$ cat src/rtl/a51_keystream_ctrl.sv
// A5/1 control and keystream stage: key load, majority-clocked warm-up,
// keystream byte packing and valid/ready hand-off to the pixel XOR stage.
module a51_keystream_ctrl #(
  parameter int WARMUP    = 100,
  parameter int NUM_BYTES = 1024,
  parameter int CNT_W     = 16
) (
  input  logic       clk,
  input  logic       rst,
  input  logic       start,
  input  logic       x_out,
  input  logic       y_out,
  input  logic       z_out,
  input  logic       x_maj,
  input  logic       y_maj,
  input  logic       z_maj,
  output logic       load,
  output logic       x_trig,
  output logic       y_trig,
  output logic       z_trig,
  output logic [7:0] ks_byte,
  output logic       ks_valid,
  input  logic       ks_ready,
  output logic       busy,
  output logic       done
);

  typedef enum logic [2:0] {
    S_IDLE,
    S_LOAD,
    S_WARM,
    S_GEN,
    S_HOLD,
    S_DONE
  } state_t;

  localparam logic [CNT_W-1:0] WARM_LAST = CNT_W'(WARMUP - 1);
  localparam logic [CNT_W-1:0] NB_LAST   = CNT_W'(NUM_BYTES - 1);

  state_t           state;
  state_t           state_nx;
  logic [CNT_W-1:0] warm_cnt;
  logic [CNT_W-1:0] byte_cnt;
  logic [2:0]       bit_cnt;
  logic [6:0]       sr;
  logic             maj;
  logic             k;

  assign maj = (x_maj & y_maj) | (x_maj & z_maj) | (y_maj & z_maj);
  assign k   = x_out ^ y_out ^ z_out;

  always_ff @(posedge clk or posedge rst) begin
    if (rst) state <= S_IDLE;
    else     state <= state_nx;
  end

  always_comb begin
    state_nx = state;
    load     = 1'b0;
    x_trig   = 1'b0;
    y_trig   = 1'b0;
    z_trig   = 1'b0;
    ks_valid = 1'b0;
    busy     = 1'b1;
    done     = 1'b0;
    unique case (state)
      S_IDLE: begin
        busy = 1'b0;
        if (start) state_nx = S_LOAD;
      end
      S_LOAD: begin
        load = 1'b1;
        if (WARMUP == 0) state_nx = S_GEN;
        else             state_nx = S_WARM;
      end
      S_WARM: begin
        x_trig = (x_maj == maj);
        y_trig = (y_maj == maj);
        z_trig = (z_maj == maj);
        if (warm_cnt == WARM_LAST) state_nx = S_GEN;
      end
      S_GEN: begin
        x_trig = (x_maj == maj);
        y_trig = (y_maj == maj);
        z_trig = (z_maj == maj);
        if (bit_cnt == 3'd7) state_nx = S_HOLD;
      end
      S_HOLD: begin
        ks_valid = 1'b1;
        if (ks_ready) begin
          if (byte_cnt == NB_LAST) state_nx = S_DONE;
          else                     state_nx = S_GEN;
        end
      end
      S_DONE: begin
        done     = 1'b1;
        state_nx = S_IDLE;
      end
      default: state_nx = S_IDLE;
    endcase
  end

  // k is taken before the shift the same-cycle triggers cause
  always_ff @(posedge clk or posedge rst) begin
    if (rst) begin
      warm_cnt <= '0;
      byte_cnt <= '0;
      bit_cnt  <= '0;
      sr       <= '0;
      ks_byte  <= '0;
    end else begin
      unique case (state)
        S_LOAD: begin
          warm_cnt <= '0;
          byte_cnt <= '0;
          bit_cnt  <= '0;
        end
        S_WARM: warm_cnt <= warm_cnt + CNT_W'(1);
        S_GEN: begin
          sr      <= {sr[5:0], k};
          bit_cnt <= bit_cnt + 3'd1;
          if (bit_cnt == 3'd7) ks_byte <= {sr, k};
        end
        S_HOLD: begin
          if (ks_ready) byte_cnt <= byte_cnt + CNT_W'(1);
        end
        default: ;
      endcase
    end
  end

endmodule

$ cat config.mk
export PLATFORM = asap7
export DESIGN_NAME = a51_keystream_ctrl
export DESIGN_NICKNAME = d
export VERILOG_FILES = /design/src/rtl/a51_keystream_ctrl.sv
export SDC_FILE = /design/constraint.sdc
export NUM_CORES = 1
export LEC_CHECK = 0
export ABC_CLOCK_PERIOD_IN_PS = 340
export BUFFER_PORTS_ARGS = -buffer_cell BUFx2_ASAP7_75t_R
export CAP_MARGIN = 20
export CORE_ASPECT_RATIO = 0.9
export CORE_MARGIN = 1
export CORE_UTILIZATION = 60
export CORNER = TC
export DETAILED_ROUTE_END_ITERATION = 16
export HOLD_SLACK_MARGIN = 15.0
export PLACE_DENSITY = 0.81
export SYNTH_ARGS = -nofsm -noshare
export SYNTH_HDL_FRONTEND = slang
export SYNTH_SLANG_ARGS = --single-unit
$ cat constraint.sdc
# times in ps, capacitances in fF
create_clock -name clk -period 340 [get_ports clk]
set_input_delay 51 -clock clk [delete_from_list [all_inputs] [get_ports clk]]
set_output_delay 51 -clock clk [all_outputs]
set_load 2 [all_outputs]
==> results of run 1 <==
per-stage QoR:
stage          worst slack [ps]  instances
5_1_grt                    11.7        449
6_report                   26.6        449
2_1_floorplan              20.4        361
3_3_place_gp               47.6        441
4_1_cts                    23.2        449
3_5_place_dp               45.0        441
cell usage after synthesis:
cell type     n
OR3x1        30
INVx1        40
OR4x1         7
AND4x1        7
AO21x2        2
OA22x2        1
XNOR2x2       3
TIEHIx1       1
OAI22x1       1
DFFASRHQNx1  53
AND2x2       15
BUFx2        11
BUFx3         2
AO221x1       1
AO21x1       20
BUFx6f        1
OR5x1         1
NOR3x1        1
NAND2x1      11
OR2x2         5
OA21x2       11
XOR2x2        2
NOR2x1       14
AND3x1       29
OR5x2         1
OA211x2      11
OAI21x1      10
AOI21x1      18
sequential cells by signal (all words and copies together), names as in the netlist:
name	cells
warm_cnt	16
byte_cnt	16
state	3
sr	7
bit_cnt	3
ks_byte	8
kinds of logic (layout without fill, tap and decap cells):
logic type / Yosys count / in the layout / synth area share (%)
AO/OA/AOI/OAI: 75 / 75 / 18.8
XOR/XNOR: 5 / 5 / 1.87
buffers and inverters: 54 / 84 / 6.71
flip-flops: 53 / 53 / 46.9
other: 1 / 53 / 0.102
AND/OR/NAND/NOR: 121 / 121 / 25.5
how the worst max path moves through the flow:
| stage | depth (start not counted) | endpoint | slack, ps |
|---|---|---|---|
| floorplan | 6 | warm_cnt[14] | 20 |
| global placement | 5 | warm_cnt[14] | 48 |
| detailed placement | 5 | byte_cnt[13] | 45 |
| CTS | 4 | load | 23 |
| global route | 4 | load | 12 |
| finish | 4 | load | 27 |
cell usage in the layout, fill, tap and decap left out, types with 14 or more instances in the layout:
cell type / n
AND2x2: 15
AND3x1: 29
AO21x1: 20
AOI21x1: 18
BUFx2: 29
DFFASRHQNx1: 53
INVx1: 39
NOR2x1: 14
OR3x1: 30
TIEHIx1: 53
power groups by stage:
| stage | Clock [mW] | Sequential (mW) | Combinational, mW |
|---|---|---|---|
| 5_1_grt | 0.100 | 0.227 | 0.323 |
| 3_3_place_gp | 0 | 0.228 | 0.304 |
| 6_report | 0.0935 | 0.223 | 0.309 |
| 3_5_place_dp | 0 | 0.229 | 0.308 |
| 4_1_cts | 0.0950 | 0.223 | 0.309 |
| 2_1_floorplan | 0 | 0.227 | 0.250 |
layout make-up:
| class | count | area, um2 |
|---|---|---|
| repair buffers | 36 | 2.80 |
| fillers | 371 | 20.1 |
| clock inverters | 2 | 0.204 |
| well taps | 58 | 1.69 |
| multi-input cells | 201 | 19.8 |
| tie cells | 53 | 2.32 |
| inverters | 40 | 1.76 |
| clock buffers | 6 | 0.569 |
| flip-flops and latches | 53 | 20.1 |
routing by layer:
layer  vias up  global-route usage (%)
M1        1164                       -
M2        1688                    19.7
M3         188                    16.5
M4          19                    2.03
M5           0                    2.58
M6           0                       0
M7           -                       0
worst reg2reg max path, stage by stage (launching register included):
cell         delay [ps]
DFFASRHQNx1          79
OR4x1                50
OR4x1                43
OR5x2                67
OA211x2              39
AO21x2               26
==> implementation parameters, run 1 <==
Parameter                              Value

Floorplan
  Width of the die ... 10.9 um
  Initial core utilization ... 61.7%
  Number of core rows ... 29
  Overall die area ... 109 um2
  Top-level port count ... 25
  Core Footprint ... 69.3 um2
  Die height ... 10.0 um

Setup path
  Reg2reg start ... warm_cnt[2]
  Critical Path Max Stage Delay ... 86 ps
  Critical Path AT ... 262 ps
  Slowest stage cell, crit path ... DFFASRHQNx1
  Start point of the critical path ... state[1]
  Crit Reg-Reg Endpoint ... warm_cnt[14]
  Highest net fanout along the worst path ... 6
  Ordered cell list for the critical path ... INVx1 > OR3x1 > INVx1 > BUFx2
  Endpoint required time on the critical path ... 289 ps
  Crit path capture type ... primary output
  Critical path's top delay family ... flip-flops
  Worst setup path category ... flop to primary output
  Worst reg2reg setup slack ... 37 ps
  Critical Path Source Type ... flop
  Number of cells on the worst reg-to-reg path ... 5
  Worst path most repeated cell ... INVx1
  CP bufs+invs ... 3

Logic synthesis
  Number of warnings reported in the yosys synthesis log ... 1
  Top cells by area in the synthesized netlist ... DFFASRHQNx1 47%, OR3x1 6.1%, AND3x1 5.9%
  #FFs+latches synth ... 53
  Fraction of post-synthesis cell area in the top cell type by area ... 46.9%
  Total standard cell area after synthesis ... 42.8 um2
  Cells after synthesis ... 309
  Portion of the post-synthesis area used by sequential elements ... 46.9%
  Post-synth top area cell ... DFFASRHQNx1
  Synth Area per Inst ... 0.139 um2
  Unique cell type count in the Yosys netlist ... 28

Timing
  Number of max-slew violations in the final report ... 0
  Maximum clock rate ... 3.19 GHz
  Slew of the pin with the lowest slew margin ... 229 ps
  Final Hold Viols ... 0
  Crit share post-route ... 92.2%
  Setup-violating endpoint count in the final report ... 0
  Worst hold slack across all endpoints ... 31.4 ps
  Sum of negative setup slack ... 0 ps
  Unrepaired setup endpoints after global routing ... no
  Clock skew after layout ... 7.98 ps
  Fin crit period ... 313 ps
  Max transition margin ... 28.5%

Place
  Area after detailed placement ... 48.5 um2
  Placed wire-length estimate after detailed placement ... 525 um
  Final weighted congestion of routability-driven global placement ... 0.580
  Buffers on Ports ... 24

Layout
  Post-layout instance area ... 49.2 um2
  Signed area change from the synthesized netlist to the final layout ... 15.0%
  Nets@finish ... 400
  Fraction of layout cells with a size suffix above 1 ... 24.6%
  Antenna diode instance count ... 0
  Utilization after layout ... 71.0%

Status
  Result of the run ... complete, no violations

Pwr
  Part of the total power dissipated in sequential elements ... 35.7%
  Largest voltage drop on the vdd net ... 0.00406 V
  Comb pwr share ... 49.4%
  Switching part of the total power ... 42.9%
  Total internal power ... 358 uW
  Switching power of the nets ... 268 uW
  PD cells ... 12700 nW/um2
  Reported leakage power ... 35.4 nW
  Overall power consumption ... 626 uW
  Part of the power in the clock network ... 14.9%

Route
  Highest routed layer ... M5
  Post-route antenna net violation count ... 0
  Detailed Route WL ... 714 um
  Vias after detailed routing ... 3059
  M4 WL post-DR ... 79 um
  Average via count per standard cell ... 6.81
  Number of DRC markers in iteration 0 ... 61
  Total M3 wirelength after detailed routing ... 350 um
  Count of TritonRoute iterations in the first routing pass ... 2
  Average wire per cell in the routed design ... 1.59 um
  Length of routed wiring on M2 ... 267 um
  Total DRC errors in the routed layout ... 0

Clocking
  Clk slew on worst S/H paths ... 51 ps
  Clk buf depth ... 2
  CTS root buf ... BUFx2
  Clock tree from TritonCTS ... built
  Number of buffers added for setup after CTS ... 0
  H-tree levels ... 2
  TritonCTS Buffers ... 5
  Cells resized by post-CTS repair ... 0
  Number of hold buffers added after cts ... 0
  Latest clock arrival within the worst-skew pair ... 61 ps
  Sinks on the clock net ... 53

GRT
  GRT Total Usage ... 8.33%
  Pin count of the biggest net entering global routing ... 54
  Wire length of the first global-routing pass ... 1200 um
  Leftover overflow at the end of global routing ... 0
  Via count of the first global-routing pass ... 2717

Worst hold path
  Hold Path Cell Cnt ... 4
  Min-Delay Endpoint ... state[2]
  Source of the worst hold timing path ... ks_ready
  Hold Path Class ... input port to flop

Flow run
  Number of max-cap violations ... 0
Power figures use the tool's default switching activity.
==> inputs of run 2 (changes only) <==
--- a/config.mk
+++ b/config.mk
@@ -14,7 +14,7 @@
 export CORNER = TC
 export DETAILED_ROUTE_END_ITERATION = 16
 export HOLD_SLACK_MARGIN = 15.0
-export PLACE_DENSITY = 0.81
+export PLACE_DENSITY = 0.87
 export SYNTH_ARGS = -nofsm -noshare
 export SYNTH_HDL_FRONTEND = slang
 export SYNTH_SLANG_ARGS = --single-unit
==> implementation parameters, run 2 (synthesis results as in run 1) <==
Parameter                              Value

Status
  Result of the run ... complete, no violations

Clocking
  Sinks on the clock net ... 53
  Clock tree from TritonCTS ... built
  CTS root buf ... BUFx2
  TritonCTS Buffers ... 5
  Clk buf depth ... 2
  Number of hold buffers added after cts ... 0
  H-tree levels ... 2
  Latest clock arrival within the worst-skew pair ... 58 ps
  Clk slew on worst S/H paths ... 45 ps

Timing
  Number of max-slew violations in the final report ... 0
  Final Hold Viols ... 0
  Unrepaired setup endpoints after global routing ... no
  Maximum clock rate ... 3.15 GHz
  Sum of negative setup slack ... 0 ps
  Clock skew after layout ... 5.81 ps
  Setup-violating endpoint count in the final report ... 0
  Crit share post-route ... 93.3%
  Fin crit period ... 317 ps
  Max transition margin ... 31.1%
  Slew of the pin with the lowest slew margin ... 221 ps
  Worst setup slack after layout ... 22.9 ps

GRT
  Wire length of the first global-routing pass ... 1180 um
  Leftover overflow at the end of global routing ... 0
  Via count of the first global-routing pass ... 2701
  GRT Total Usage ... 8.11%
  Pin count of the biggest net entering global routing ... 54

Floorplan
  Initial core utilization ... 61.7%
  Number of core rows ... 29
  Top-level port count ... 25
  Overall die area ... 109 um2
  Core Footprint ... 69.3 um2
  Die height ... 10.0 um
  Width of the die ... 10.9 um

Setup path
  Critical Path Source Type ... flop
  Endpoint required time on the critical path ... 289 ps
  Worst setup path category ... flop to primary output
  Critical Path AT ... 266 ps
  Highest net fanout along the worst path ... 14
  Crit path capture type ... primary output

Route
  Total M3 wirelength after detailed routing ... 341 um
  Post-route antenna net violation count ... 0
  Count of TritonRoute iterations in the first routing pass ... 4
  Number of DRC markers in iteration 0 ... 51
  Total DRC errors in the routed layout ... 0
  Vias after detailed routing ... 2966
  Detailed Route WL ... 692 um
  Average wire per cell in the routed design ... 1.54 um
  Average via count per standard cell ... 6.61
  Length of routed wiring on M2 ... 267 um
  M4 WL post-DR ... 67 um

Pwr
  Largest voltage drop on the vdd net ... 0.00425 V
  PD cells ... 12800 nW/um2
  Reported leakage power ... 35.6 nW
  Overall power consumption ... 630 uW

Layout
  Post-layout instance area ... 49.3 um2
  Filler cell count ... 368
  Antenna diode instance count ... 0
  Nets@finish ... 400
  Regs by FF count ... byte_cnt (16), warm_cnt (16), ks_byte (8)
  Utilization after layout ... 71.2%
  Commonest cells after routing, fill and taps aside ... 53 x DFFASRHQNx1, 53 x TIEHIx1, 38 x INVx1, 30 x BUFx2
  Signed area change from the synthesized netlist to the final layout ... 15.3%
  Fraction of layout cells with a size suffix above 1 ... 25.1%

Place
  Placement-stage worst setup slack ... 43.7 ps
  Area after detailed placement ... 48.4 um2
  Buffers on Ports ... 24
  Final weighted congestion of routability-driven global placement ... 0.538
  Placed wire-length estimate after detailed placement ... 516 um

Worst hold path
  Hold Path Class ... input port to flop

Flow run
  Number of max-cap violations ... 0
run 2: stage by stage:
stage / cells / hold WS (ps)
final: 449 / 33.8
after global placement: 440 / 57.2
after floorplan: 361 / 55.1
after detailed placement: 440 / 57.4
after CTS: 449 / 33.4
after global routing: 449 / 31.7
run 2: worst paths after layout:
| check | from | to | slack, ps | cells past startpoint |
|---|---|---|---|---|
| worst max-delay path | state[2] | load | 23 | 4 |
| worst min-delay path | ks_ready | state[2] | 34 | 4 |
| worst max register to register | warm_cnt[2] | warm_cnt[14] | 38 | 5 |
| worst min register to register | sr[6] | sr[6] | 54 | 1 |
| max in group asynchronous | rst | warm_cnt[14] | 256 | 2 |
| min in group asynchronous | rst | byte_cnt[12] | 42 | 2 |
run 2: per-layer routing:
layer | up-vias | GRT usage (%) | part of all wire (%)
M1 | 1164 | - | -
M2 | 1617 | 19.6 | 39
M3 | 170 | 15.9 | 49
M4 | 15 | 1.63 | 9.7
M5 | 0 | 2.46 | 2.3
M6 | 0 | 0 | 0
M7 | - | 0 | 0
run 2: area by class of cell:
type	instances	area, um2	area share [%]
sequential	53	20.1	40.7
multi-input combinational	201	19.8	40.2
timing repair buffer	36	2.80	5.67
tie	53	2.32	4.70
inverter	40	1.78	3.61
tap	58	1.69	3.43
clock buffer	8	0.846	1.71
run 2: where the power goes:
part	total (mW)	internal, mW	switching, mW	leakage (nW)
clock	0.0971	0.0425	0.0546	1.02
combinational	0.311	0.140	0.171	26.5
sequential	0.222	0.187	0.0347	8.06
total	0.630	0.370	0.260	35.6
run 2: what timing repair did:
action,4_1_cts,5_1_grt
setup buffers,1,0
resized for setup,1,1
setup endpoints to repair,1,1
run 2: critical path: stages, from the launching register on:
cell	delay (ps)
DFFASRHQNx1	70
INVx1	28
OR3x2	59
INVx2	24
BUFx2	26
==> inputs of run 3 (changes only) <==
--- a/config.mk
+++ b/config.mk
@@ -5,7 +5,7 @@
 export SDC_FILE = /design/constraint.sdc
 export NUM_CORES = 1
 export LEC_CHECK = 0
-export ABC_CLOCK_PERIOD_IN_PS = 340
+export ABC_CLOCK_PERIOD_IN_PS = 350
 export BUFFER_PORTS_ARGS = -buffer_cell BUFx2_ASAP7_75t_R
 export CAP_MARGIN = 20
 export CORE_ASPECT_RATIO = 0.9
@@ -13,8 +13,9 @@
 export CORE_UTILIZATION = 60
 export CORNER = TC
 export DETAILED_ROUTE_END_ITERATION = 16
+export GPL_TIMING_DRIVEN = 0
 export HOLD_SLACK_MARGIN = 15.0
-export PLACE_DENSITY = 0.87
+export PLACE_DENSITY = 0.86
 export SYNTH_ARGS = -nofsm -noshare
 export SYNTH_HDL_FRONTEND = slang
 export SYNTH_SLANG_ARGS = --single-unit
==> constraint.sdc (replaced) <==
# times in ps, capacitances in fF
create_clock -name clk -period 350 [get_ports clk]
set_input_delay 52.5 -clock clk [delete_from_list [all_inputs] [get_ports clk]]
set_output_delay 52.5 -clock clk [all_outputs]
set_load 2 [all_outputs]
==> implementation parameters, run 3 (synthesis results as in run 1) <==
Parameter                              Value

Status
  Result of the run ... complete, no violations

Timing
  Maximum clock rate ... 2.91 GHz
  Sum of negative setup slack ... 0 ps
  Crit share post-route ... 98.0%
  Number of max-slew violations in the final report ... 0
  Fin crit period ... 343 ps
  Worst setup slack after layout ... 6.88 ps
  Clock skew after layout ... 6.83 ps
  Slew of the pin with the lowest slew margin ... 133 ps
  Unrepaired setup endpoints after global routing ... no
  Max transition margin ... 58.5%
  Setup-violating endpoint count in the final report ... 0
  Final Hold Viols ... 0

Layout
  Post-route non-filler standard cell count ... 454
  Fraction of layout cells with a size suffix above 1 ... 25.8%
  Filler cell count ... 360
  Antenna diode instance count ... 0
  Signed area change from the synthesized netlist to the final layout ... 16.2%
  Commonest cells after routing, fill and taps aside ... 53 x DFFASRHQNx1, 53 x TIEHIx1, 41 x BUFx2, 38 x INVx1, 30 x OR3x1
  Regs by FF count ... byte_cnt (16), warm_cnt (16), ks_byte (8)
  Nets@finish ... 406

Route
  Length of routed wiring on M2 ... 264 um
  Vias after detailed routing ... 2981
  Count of TritonRoute iterations in the first routing pass ... 3
  Post-route antenna net violation count ... 0
  Detailed Route WL ... 709 um
  Average via count per standard cell ... 6.57
  Total DRC errors in the routed layout ... 0
  Total M3 wirelength after detailed routing ... 362 um
  Number of DRC markers in iteration 0 ... 71
  Average wire per cell in the routed design ... 1.56 um
  M4 WL post-DR ... 62 um

Setup path
  Endpoint required time on the critical path ... 405 ps
  Critical Path Source Type ... flop
  Worst setup path category ... flop to flop
  Slowest stage cell, crit path ... DFFASRHQNx1
  Crit path capture type ... flop
  CP bufs+invs ... 1
  Worst path most repeated cell ... OR4x1
  Highest net fanout along the worst path ... 9
  Critical Path Max Stage Delay ... 89 ps
  Critical path's top delay family ... simple AND/OR/NAND/NOR gates
  Worst reg2reg setup slack ... 7 ps
  Critical Path AT ... 399 ps
  Ordered cell list for the critical path ... OR4x1 > OR4x1 > BUFx6f > OR5x2 > OA211x2 > AO21x2

Place
  Final weighted congestion of routability-driven global placement ... 0.559
  Buffers on Ports ... 24
  Placement-stage worst setup slack ... 16.7 ps
  Total placed cells including tap cells ... 444
  Placed wire-length estimate after detailed placement ... 534 um

Floorplan
  Number of core rows ... 29
  Width of the die ... 10.9 um
  Die height ... 10.0 um
  Top-level port count ... 25
  Initial core utilization ... 61.7%
  Overall die area ... 109 um2
  Core Footprint ... 69.3 um2

Clocking
  Clock tree from TritonCTS ... built
  Sinks on the clock net ... 53
  Latest clock arrival within the worst-skew pair ... 58 ps
  CTS root buf ... BUFx2
  H-tree levels ... 2
  Clk buf depth ... 2
  TritonCTS Buffers ... 5
  Clk slew on worst S/H paths ... 45 ps

Pwr
  Part of the total power dissipated in sequential elements ... 36.7%
  PD cells ... 12000 nW/um2
  Switching power of the nets ... 255 uW
  Switching part of the total power ... 42.6%
  Total internal power ... 343 uW
  Part of the power in the clock network ... 13.3%
  Largest voltage drop on the vdd net ... 0.00398 V
  Comb pwr share ... 50.0%
  Reported leakage power ... 36.1 nW

GRT
  Leftover overflow at the end of global routing ... 0
  Pin count of the biggest net entering global routing ... 30
  Via count of the first global-routing pass ... 2717
  Wire length of the first global-routing pass ... 1190 um
  GRT Total Usage ... 8.24%

Worst hold path
  Hold Path Class ... input port to asynchronous set/reset pin

Flow run
  Number of max-cap violations ... 0
## run 3: cell type report
type,instances,area [um2],share of cell area (%)
clock inverters,1,0.0875,0.176
plain buffers,14,1.12,2.26
inverters,40,1.78,3.58
clock buffers,6,0.539,1.08
well taps,58,1.69,3.40
flip-flops and latches,53,20.1,40.4
tie cells,53,2.32,4.66
repair buffers,28,2.32,4.66
multi-input cells,201,19.8,39.8
## run 3: metal layers
layer	track usage (%)	vias to the layer above	part of all wire, %
M7	0	-	0
M6	0	0	0
M5	2.27	0	2.7
M4	1.88	18	8.7
M3	16.8	152	51
M2	19.2	1636	37
M1	-	1175	-
## run 3: path summary, 6_finish.rpt
check,start,cells after the start,to
worst min register to register,sr[6],1,sr[6]
max in group asynchronous,rst,4,warm_cnt[8]
worst max register to register,warm_cnt[0],6,warm_cnt[14]
worst max-delay path,warm_cnt[0],6,warm_cnt[14]
worst min-delay path,rst,3,byte_cnt[0]
min in group clk,ks_ready,4,state[2]
## run 3: through the flow
| step | hold slack [ps] | power (mW) | cell area [um2] | utilization (%) |
|---|---|---|---|---|
| 2_1_floorplan | 55.1 | 0.463 | 45.1 | - |
| 3_3_place_gp | 57.1 | 0.511 | 48.5 | 70.0 |
| 3_5_place_dp | 57.2 | 0.518 | 48.9 | 70.5 |
| 4_1_cts | 16.2 | 0.594 | 49.5 | 71.4 |
| 5_1_grt | 30.8 | 0.621 | 49.7 | 71.7 |
| 6_report | 32.9 | 0.598 | 49.7 | 71.7 |
## run 3: power by group through the flow
stage / Sequential (mW) / Clock [mW] / Combinational [mW]
floorplan: 0.221 / 0 / 0.242
global placement: 0.224 / 0 / 0.286
detailed placement: 0.226 / 0 / 0.292
CTS: 0.220 / 0.0807 / 0.293
global route: 0.222 / 0.0855 / 0.313
finish: 0.219 / 0.0796 / 0.299
## run 3: what timing repair did
item | 4_1_cts | 5_1_grt
hold endpoints to repair | 0 | 2
endpoints found under the setup margin | 0 | 2
hold buffers | 0 | 1
resized for setup | 0 | 1
setup buffers | 0 | 2
## run 3: worst min-delay path, delay by kind of cell
family / cells / cell delay [ps]
buf+inv: 3 / 82
